`src/rtl/if_fetch_stage.sv`:
```
// Instruction-fetch stage: owns the PC, fetches words over a req/ready handshake
// and queues up to two {pc+4, instr} bundles for IF/ID. Optional IF_PERF_CNT_EN enables the pop counter.
module if_fetch_stage #(
    parameter logic [31:0] RESET_PC = 32'h0000_0000
) (
    input  logic        clk,
    input  logic        rst,
    input  logic        stall,
    input  logic        redirect,
    input  logic [31:0] redirect_pc,
    output logic        imem_req,
    output logic [31:0] imem_addr,
    input  logic        imem_ready,
    input  logic [31:0] imem_rdata,
    output logic        out_valid,
    output logic [63:0] out_bundle,
    output logic        if_flush,
    output logic [31:0] perf_fetch_cnt
);

    typedef enum logic [1:0] {S_FETCH, S_FULL, S_DRAIN} state_t;

    typedef struct packed {
        logic [31:0] pc4;
        logic [31:0] instr;
    } fetch_entry_t;

    state_t           state, state_nxt;
    logic [31:0]      pc, pc_nxt;
    logic [31:0]      drain_addr, drain_addr_nxt;
    logic [31:0]      target;
    fetch_entry_t [1:0] q;
    logic             rd_ptr, wr_ptr;
    logic [1:0]       count, count_nxt;
    logic             push, pop;

    assign target = {redirect_pc[31:2], 2'b00};

    // Queue handshakes; rst gating keeps the reset cycle quiet even before registers clear.
    assign out_valid  = !rst && (count != 2'd0);
    assign out_bundle = out_valid ? q[rd_ptr] : 64'd0;
    assign if_flush   = redirect && !rst;
    assign push       = !rst && (state == S_FETCH) && imem_ready && !redirect;
    assign pop        = out_valid && !stall && !redirect;

    always_comb begin
        if (redirect)
            count_nxt = 2'd0;
        else
            count_nxt = count + {1'b0, push} - {1'b0, pop};
    end

    // State register plus PC and drain address.
    always_ff @(posedge clk) begin
        if (rst) begin
            state      <= S_FETCH;
            pc         <= RESET_PC;
            drain_addr <= 32'd0;
        end else begin
            state      <= state_nxt;
            pc         <= pc_nxt;
            drain_addr <= drain_addr_nxt;
        end
    end

    // Next-state logic; redirect wins over everything else.
    always_comb begin
        state_nxt      = state;
        pc_nxt         = pc;
        drain_addr_nxt = drain_addr;
        unique case (state)
            S_FETCH: begin
                if (redirect) begin
                    pc_nxt = target;
                    if (!imem_ready) begin
                        drain_addr_nxt = pc;
                        state_nxt      = S_DRAIN;
                    end
                end else if (imem_ready) begin
                    pc_nxt = pc + 32'd4;
                    if (count_nxt == 2'd2)
                        state_nxt = S_FULL;
                end
            end
            S_FULL: begin
                if (redirect) begin
                    pc_nxt    = target;
                    state_nxt = S_FETCH;
                end else if (pop) begin
                    state_nxt = S_FETCH;
                end
            end
            S_DRAIN: begin
                // The abandoned request must still complete before a new one can go out.
                if (redirect)
                    pc_nxt = target;
                else if (imem_ready)
                    state_nxt = S_FETCH;
            end
            default: state_nxt = S_FETCH;
        endcase
    end

    // Output decode from registered state only.
    always_comb begin
        imem_req  = 1'b0;
        imem_addr = pc;
        if (!rst) begin
            unique case (state)
                S_FETCH: imem_req = 1'b1;
                S_DRAIN: begin
                    imem_req  = 1'b1;
                    imem_addr = drain_addr;
                end
                default: imem_req = 1'b0;
            endcase
        end
    end

    always_ff @(posedge clk) begin
        if (rst) begin
            count  <= 2'd0;
            rd_ptr <= 1'b0;
            wr_ptr <= 1'b0;
        end else if (redirect) begin
            count  <= 2'd0;
            rd_ptr <= 1'b0;
            wr_ptr <= 1'b0;
        end else begin
            count <= count_nxt;
            if (push) begin
                q[wr_ptr] <= '{pc4: pc + 32'd4, instr: imem_rdata};
                wr_ptr    <= ~wr_ptr;
            end
            if (pop)
                rd_ptr <= ~rd_ptr;
        end
    end

`ifdef IF_PERF_CNT_EN
    logic [31:0] perf_cnt;

    always_ff @(posedge clk) begin
        if (rst)
            perf_cnt <= 32'd0;
        else if (pop)
            perf_cnt <= perf_cnt + 32'd1;
    end

    assign perf_fetch_cnt = perf_cnt;
`else
    assign perf_fetch_cnt = 32'd0;
`endif

endmodule

```
`config.mk`:
```
export PLATFORM = ihp-sg13g2
export DESIGN_NAME = if_fetch_stage
export DESIGN_NICKNAME = d
export VERILOG_FILES = /design/src/rtl/if_fetch_stage.sv
export SDC_FILE = /design/constraint.sdc
export NUM_CORES = 1
export LEC_CHECK = 0
export BUFFER_PORTS_ARGS = -buffer_cell sg13g2_buf_4
export CORE_ASPECT_RATIO = 1.5
export CORE_MARGIN = 22
export CORE_UTILIZATION = 43
export DETAILED_ROUTE_END_ITERATION = 10
export PLACE_DENSITY_LB_ADDON = 0.1
export SETUP_SLACK_MARGIN = 0.2
export SYNTH_ARGS = -nofsm -noshare
export SYNTH_HDL_FRONTEND = slang
export SYNTH_SLANG_ARGS = --single-unit
```
`constraint.sdc`:
```
create_clock -name clk -period 1.8 [get_ports clk]
set_clock_uncertainty 0.1 [all_clocks]
set_input_delay 0.36 -clock clk [delete_from_list [all_inputs] [get_ports clk]]
set_output_delay 0.36 -clock clk [all_outputs]
set_load 0.01 [all_outputs]
```
==> flow_summary.yaml, run 1 <==
die:
  dieArea_um2: 65160
  dieHeight_um: 301.8
  ioPinCount: 200
  initial_core_util: 0.4326
  fp.dieW_um: 215.9
  rows: 68
  well_tap_count: 0
  fp.coreArea_um2: 44050
clocking:
  h-tree-depth: 5
  cts_root_buffer: "buf_8"
  cts_sinks: 190
  clk_transition_reported_paths_ps: 30
  cts_buffer_depth: 3
  hold_buffers: 0
  clk_latency_ps: 380
  cts_buffers: 49
  tritoncts: "built"
timing:
  tightest_slew_ps: 293.8
  hold_violations: 0
  slew_viol_final: 0
  drv_fanout: 1
  setup_viol: 0
  period_share: 0.9190
  rsz0062_at_grt: "true"
  fmax_ghz: 0.6045
  whs_ps: 74.57
  period_needed_ps: 1654
  slew_headroom: 0.8828
  tns_ps: 0
  setup_ws_ps: 145.8
pwr:
  total_power_mw: 12.16
  power_density_nw_per_um2: 451.4
  leakagePower_nw: 1293
  peakVddDrop_v: 0.005483
critical_path:
  critPathBufInv: 4
  endpoint_kind: "primary output"
  cp_top_family: "buffers and inverters"
  cp.required_ps: 1340
  crit_chain: "buf_8, buf_4, buf_8, nor2b_1, a21oi_1, nor2_2, buf_8"
  slowest_delay_ps: 230
  worst_path_max_delay_cell: "dfrbpq_2"
  cp_max_fo: 8
  worstPathArrival_ps: 1190
  crit_top_cell: "buf_8"
  worstSetupPathType: "register to primary output"
  worst_setup_path_start_kind: "register"
route:
  wl_per_cell_um: 25.08
  vias: 9112
  routed_wl_um: 42000
  vias_per_cell: 5.440
  drc: 0
  antenna_left: 0
  drtIter0Drc: 451
  dr.pass1.iters: 4
layout:
  utilization: 0.6115
  areaGrowthSynthToFinish_pct: 41.34
  final_layout_size_suffix_gt1_frac: 0.2388
  instances_no_fill: 1675
  stdcell_area_um2: 26930
  final_nets: 1744
  n_antenna_cell: 0
status:
  violations: "fanout limit"
  status: "complete, but fails checks"
yosys:
  synth_cells: 1182
  yosysUniqueCellTypes: 37
  synthTopCellsByArea: "dfrbpq_1, mux2_1, a21oi_1, nand2_1, o21ai_1"
  yosys-top-cells-count: "dfrbpq_1, nand2_1, a21oi_1"
  synth-main-ff-cell: "dfrbpq_1"
  synth.avg_cell_area_um2: 16.12
  synth_top_area_share: 0.4884
  synth.most_common_cell: "dfrbpq_1"
  yosysSeqAreaShare: 0.4884
  yosys.area.top_type: "dfrbpq_1"
  synth_seq_cells: 190
  mappedNetlistArea_um2: 19060
  synth_warnings: 1
place:
  portBuffers: 161
  dp.cells: 1578
  placed_area_um2: 23180
  finalWeightedCongestion: 0.5228
  hpwlAfterDp_um: 33380
  place_ws_ps: 68.63
global_routing:
  track_usage: 0.08535
  grt_first_pass_wirelength_um: 63300
  grt_max_degree: 17
  grt_antenna_before_repair: 0
  grt_pass1_vias: 9389
  grt_overflow: 0
job:
  drv_cap: 0
hold_path:
  hold_path_class: "input pin to register"
-- power breakdown --
part	total, mW	switching (mW)	internal [mW]
Clock	3.95	1.30	2.64
Sequential	6.69	0.195	6.49
Combinational	1.53	0.713	0.814
Total	12.2	2.21	9.95
-- cell usage in the layout (no fill, tap or decap), types with 3 or more instances in the layout --
cell type / count
a21o_1: 13
a21oi_1: 119
a21oi_2: 12
a221oi_1: 5
a22oi_1: 9
and2_1: 16
and4_1: 4
buf_1: 129
buf_16: 28
buf_2: 30
buf_4: 95
buf_8: 140
dfrbpq_1: 184
dfrbpq_2: 6
inv_1: 18
mux2_1: 102
mux2_2: 3
nand2_1: 149
nand2_2: 3
nand2b_1: 5
nand3_1: 25
nand4_1: 17
nor2_1: 31
nor2_2: 66
nor2b_1: 70
nor3_1: 12
nor3_2: 5
nor4_1: 8
nor4_2: 4
o21ai_1: 92
or2_1: 5
tiehi: 190
tielo: 36
xnor2_1: 23
xor2_1: 8
-- area by class of cell --
class / instances / area [um^2]
flip-flops and latches: 190 / 9319
repair buffers: 373 / 5655
clock inverters: 2 / 10.89
inverters: 18 / 112.5
multi-input cells: 817 / 8693
fillers: 2272 / 17110
tie cells: 226 / 1640
clock buffers: 49 / 1504
-- worst reg2reg max path, stage delays in order (launching register included) --
cell	delay, ps
dfrbpq_1	250
nand3_1	210
or4_1	310
nor4_2	230
mux2_1	210
a21o_1	110
-- final timing paths --
path                        from  cells past startpoint  slack, ps             end
setup / recovery          rd_ptr                      7        150  out_bundle[21]
hold / removal    imem_rdata[17]                      2         70           q[81]
setup reg to reg          pc[20]                      5        260          pc[31]
hold reg to reg            q[39]                      2        180           q[39]
-- registers in the layout, indices dropped and copies added, names as in the netlist --
register	cells
q	124
drain_addr	30
pc	30
count	2
state	2
rd_ptr	1
wr_ptr	1
-- timing repair --
action,4_1_cts,5_1_grt
pin swaps,63,26
setup endpoints to repair,110,208
setup buffers,16,30
gates resized for setup,210,58
-- cell families (layout without fill, tap and decap cells) --
kind of cell	count (synthesis)	in the layout	share of synthesized area
XOR/XNOR	31	31	0.02361
flip-flops	190	190	0.4884
AND/OR/NAND/NOR	431	431	0.1908
AO/OA/AOI/OAI	250	250	0.1240
multiplexers	105	105	0.09997
other	2	226	0.0007617
buffers and inverters	173	442	0.07236
-- layer usage --
metal	part of all wire	wire length (um)	track usage	up-vias
Metal1	-	-	-	4857
Metal2	0.52	21790	0.2115	4081
Metal3	0.45	18860	0.1366	170
Metal4	0.031	1314	0.001095	4
Metal5	0.00086	36	0	-
Note: power is estimated with default switching activity, not from simulation.
==> inputs of run 2 (changes only) <==
CORE_UTILIZATION = 30   (was 43)
==> run 2 against run 1 <==
Largest power group unchanged. The run still ends with fanout limit unresolved. Worst hold slack gained 75 ps. Largest cell class unchanged. Critical path depth is the same. Sequential power is essentially flat.
==> flow_summary.yaml, run 2 (same netlist as run 1, synthesis figures left out) <==
route:
  dr.pass1.iters: 4
  wl_per_cell_um: 26.73
  routed-wl-metal3_um: 21450
  vias: 8958
  wl_metal2_um: 23290
  drtIter0Drc: 309
  metal4_length_um: 552
  antenna_left: 0
  routed_wl_um: 45310
  vias_per_cell: 5.285
  drc: 0
critical_path:
  rr_worst_depth: 11
  crit_top_cell: "buf_8"
  r2r_start: "state[0]"
  endpoint_kind: "primary output"
  worstPathArrival_ps: 1150
  r2r-end: "pc[10]"
  worst_setup_path_start_kind: "register"
  r2r_slack_ps: 250
  cp.required_ps: 1340
  crit_chain: "nor2_2, buf_1, nand2_2, buf_8, buf_8, mux2_1, buf_8"
  slowest_delay_ps: 190
  worst_path_max_delay_cell: "dfrbpq_2"
  cp_max_fo: 8
  worstSetupPathType: "register to primary output"
clocking:
  clk_latency_ps: 290
  cts_root_buffer: "buf_16"
  tritoncts: "built"
  cts_buffer_depth: 3
  cts_sinks: 190
  hold_buffers: 0
  cts_buffers: 49
  h-tree-depth: 5
  clk_transition_reported_paths_ps: 20
status:
  status: "complete, but fails checks"
  violations: "fanout limit"
global_routing:
  grt_pass1_vias: 9649
  grt_antenna_before_repair: 0
  grt_first_pass_wirelength_um: 67760
  grt_overflow: 0
  grt_max_degree: 17
  track_usage: 0.06855
timing:
  whs_ps: 149.6
  drv_fanout: 1
  hold_violations: 0
  rsz0062_at_grt: "true"
  setup_ws_ps: 186.3
  fmax_ghz: 0.6197
  tightest_slew_ps: 393.4
  period_share: 0.8965
  slew_headroom: 0.8431
  slew_viol_final: 0
  setup_viol: 0
  tns_ps: 0
  period_needed_ps: 1614
die:
  well_tap_count: 0
  rows: 81
  fp.coreArea_um2: 62900
  fp.dieW_um: 249.8
  dieHeight_um: 352.7
  ioPinCount: 200
  dieArea_um2: 88090
  initial_core_util: 0.3030
job:
  drv_cap: 0
place:
  portBuffers: 161
  finalWeightedCongestion: 0.5320
  place_ws_ps: -70.62
  dp.cells: 1595
  hpwlAfterDp_um: 36360
pwr:
  peakVddDrop_v: 0.01048
  p_comb_frac: 0.110
  power_density_nw_per_um2: 497.6
  pwr-share-clk: 0.402
  power_frac_seq: 0.488
  p_switching_mw: 2.451
  leakagePower_nw: 2405
  switching_share: 0.1789
  p_int_mw: 11.25
layout:
  final_layout_size_suffix_gt1_frac: 0.2271
  largest_reg_flops: 124
  top_regs: "q: 124 flops, drain_addr: 30 flops, pc: 30 flops"
  final_nets: 1764
  final_cell_mix: "tiehi, dfrbpq_1, buf_1"
  areaGrowthSynthToFinish_pct: 44.49
  regMostFlops: "q"
  n_antenna_cell: 0
  instances_no_fill: 1695
  n_fill_cell: 3913
  mostFrequentLayoutCell: "tiehi"
hold_path:
  hold_path_class: "input pin to register"
  hold_depth: 2
  worstHoldEndpoint: "drain_addr[17]"
  hold_start: "rst"
## run 2: cell count changes in the layout (fill, tap and decap cells not counted), moves of 5 or more
| cell | change |
|---|---|
| buf_1 | +22 |
| a21oi_1 | +5 |
| nor2_2 | -6 |
| a21oi_2 | -5 |
| nor2_1 | +6 |
| buf_16 | +33 |
| buf_4 | +21 |
| buf_8 | -55 |
## run 2: power by group through the flow
| stage | registers, mW | logic, mW | clock network (mW) |
|---|---|---|---|
| floorplan | 6.65 | 0.939 | 0 |
| global placement | 6.72 | 1.33 | 0 |
| detailed placement | 6.73 | 1.34 | 0 |
| CTS | 6.69 | 1.43 | 5.61 |
| global route | 6.74 | 1.69 | 5.80 |
| finish | 6.69 | 1.51 | 5.50 |
## run 2: worst max-delay path by stage
stage | from | end | slack (ps) | cells past startpoint
after global routing | count[1] | out_bundle[46] | 80 | 7
after CTS | count[1] | out_bundle[46] | 130 | 7
after floorplan | rst | imem_addr[10] | 240 | 5
after detailed placement | rst | out_bundle[29] | -70 | 7
after global placement | redirect | q[68] | 50 | 6
final | state[0] | imem_addr[29] | 190 | 7
## run 2: metrics by stage
stage | instance area [um^2] | total power [mW] | util
detailed placement | 23260 | 8.069 | 0.3698
CTS | 26470 | 13.74 | 0.4208
floorplan | 20680 | 7.591 | -
global route | 27540 | 14.22 | 0.4378
finish | 27540 | 13.70 | 0.4378
global placement | 23250 | 8.054 | 0.3697
## run 2: critical path, delay by kind of cell (launching register included)
kind                   cells  cell delay (ps)
AND/OR/NAND/NOR            2              120
flip-flops                 1              190
buffers and inverters      4              370
multiplexers               1              170
## run 2: cell type report
type	count	area [um^2]	area share
inverters	18	112.5	0.004085
multi-input cells	817	8637	0.3137
flip-flops and latches	190	9321	0.3385
repair buffers	393	5592	0.2031
clock buffers	49	2223	0.08072
tie cells	226	1640	0.05957
clock inverters	2	10.89	0.0003954
## run 2: repair_timing
action	4_1_cts	5_1_grt
pin swaps	40	31
setup buffers	17	32
gates cloned	0	0
endpoints found under the setup margin	102	209
gates resized for setup	141	100
## run 2: per-layer routing
layer   track usage  vias up  part of all wire
Metal2       0.1642     3983              0.51
Metal3       0.1150       77              0.47
Metal5            0        -           0.00031
Metal4            0        2             0.012
Metal1            -     4896                 -
==> inputs of run 3 (changes only) <==
clock period = 2 ns   (was 1.8 ns; I/O delays follow)
==> run 3 against run 2 <==
The run still ends with fanout limit unresolved. Clock power decreased by 9.6%. Critical endpoint is now imem_addr[30]. Sequential power decreased by 10%. Non-clock buffer count is 59 lower. Routed wire length decreased by 1.5%. Sequential share of layout area rose by 2.7 points. First-iteration DRC count grew 2.9%. Global-route usage hardly changed.
==> flow_summary.yaml, run 3 (same netlist as run 1, synthesis figures left out) <==
layout:
  areaGrowthSynthToFinish_pct: 33.72
  regArea_um2: 9315
  multi_input_area_um2: 8399
  final_nets: 1705
  n_fill_cell: 3997
  top_regs: "q: 124 flops, drain_addr: 30 flops, pc: 30 flops"
  largest_reg_flops: 124
  final_layout_size_suffix_gt1_frac: 0.1705
  mostFrequentLayoutCell: "tiehi"
  n_antenna_cell: 0
  regMostFlops: "q"
  final_cell_mix: "tiehi, dfrbpq_1, buf_4"
die:
  well_tap_count: 0
  fp.dieW_um: 249.8
  initial_core_util: 0.3030
  rows: 81
  dieArea_um2: 88090
  fp.coreArea_um2: 62900
  dieHeight_um: 352.7
  ioPinCount: 200
timing:
  slew_headroom: 0.8502
  slew_viol_final: 0
  hold_violations: 0
  period_share: 0.8648
  fmax_ghz: 0.5782
  rsz0062_at_grt: "true"
  drv_fanout: 1
  period_needed_ps: 1730
  tightest_slew_ps: 375.7
  tns_ps: 0
  setup_viol: 0
  setup_ws_ps: 270.5
  whs_ps: 160.8
route:
  vias_per_cell: 5.402
  antenna_left: 0
  drtIter0Drc: 318
  routed_wl_um: 44620
  routed-wl-metal3_um: 21930
  wl_metal2_um: 21760
  vias: 8838
  dr.pass1.iters: 4
  drc: 0
  metal4_length_um: 934
  wl_per_cell_um: 27.27
critical_path:
  cp_top_family: "buffers and inverters"
  r2r_slack_ps: 360
  crit_path_start: "state[0]"
  rr_worst_depth: 5
  worstPathArrival_ps: 1230
  endpoint_kind: "primary output"
  path_depth: 6
  worst_setup_path_start_kind: "register"
  cp.required_ps: 1500
  crit_top_cell: "buf_4"
  cp_max_fo: 8
  worst_path_max_delay_cell: "dfrbpq_2"
  worstSetupPathType: "register to primary output"
  endpoint: "imem_addr[30]"
  r2r-end: "pc[31]"
  crit_chain: "nor2_2, nand2_1, buf_4, buf_2, mux2_1, buf_4"
  slowest_delay_ps: 240
  critPathBufInv: 3
  r2r_start: "pc[17]"
global_routing:
  grt_pass1_vias: 9733
  use_metal3: 0.1184
  use_metal2: 0.1588
  track_usage: 0.06847
  top_usage_layer: "Metal2"
  grt_max_degree: 17
  grt_overflow: 0
  grt_antenna_before_repair: 0
  globalRoutemetal4Util: 0.0005487
  grt_first_pass_wirelength_um: 67690
clocking:
  cts_buffers: 49
  cts_root_buffer: "buf_16"
  clk_transition_reported_paths_ps: 20
  cts_sinks: 190
  clk_latency_ps: 300
  h-tree-depth: 5
  cts_buffer_depth: 3
  tritoncts: "built"
hold_path:
  hold_start: "rst"
  hold_path_class: "input pin to register"
status:
  violations: "fanout limit"
  status: "complete, but fails checks"
pwr:
  peakVddDrop_v: 0.01020
  power_density_nw_per_um2: 478.1
  leakagePower_nw: 2488
place:
  portBuffers: 161
  place_ws_ps: 119.4
  hpwlAfterDp_um: 36150
  finalWeightedCongestion: 0.5283
job:
  drv_cap: 0
run 3: cell types whose count changed in the layout (fill, tap and decap cells not counted), moves of 4 or more:
cell | previous run | this run
buf_8 | 85 | 4
buf_4 | 116 | 174
nor2_1 | 37 | 86
nor2_2 | 60 | 11
buf_1 | 151 | 132
buf_16 | 61 | 49
a21oi_1 | 124 | 129
a21oi_2 | 7 | 2
buf_2 | 29 | 24
nor2b_1 | 68 | 72
nor2b_2 | 4 | 0
run 3: routing by layer:
| metal | share of wire | vias to the layer above |
|---|---|---|
| Metal1 | - | 4780 |
| Metal2 | 0.49 | 3941 |
| Metal3 | 0.49 | 117 |
| Metal4 | 0.021 | 0 |
| Metal5 | 0 | - |
run 3: how the worst min path moves through the flow:
stage	end	slack [ps]	cells after the start
after floorplan	q[34]	160	2
after global placement	q[41]	170	2
after detailed placement	q[41]	170	2
after CTS	pc[18]	120	2
after global routing	pc[18]	120	2
final	pc[18]	160	2
run 3: area by class of cell:
cell class,instances,area share
tie cells,226,0.06436
flip-flops and latches,190,0.3655
repair buffers,334,0.1489
clock inverters,2,0.0004272
clock buffers,49,0.08722
multi-input cells,817,0.3296
inverters,18,0.003916
run 3: where the power goes:
part           switching (mW)  internal, mW
combinational           0.581         0.611
sequential              0.169          5.85
clock                    1.42          3.55
total                    2.17          10.0
run 3: timing repair:
item | 4_1_cts | 5_1_grt
gates resized for setup | 22 | 28
pin swaps | 1 | 2
endpoints found under the setup margin | 86 | 83
setup buffers | 1 | 2
hold buffers | 0 | 0
run 3: per-stage QoR:
step	power, mW	utilization	std cells	instance area (um^2)
after floorplan	6.832	-	1406	20680
after global placement	7.237	0.3664	1582	23040
after detailed placement	7.246	0.3664	1582	23040
after CTS	12.28	0.4032	1634	25360
after global routing	12.63	0.4051	1636	25480
final	12.18	0.4051	1636	25480
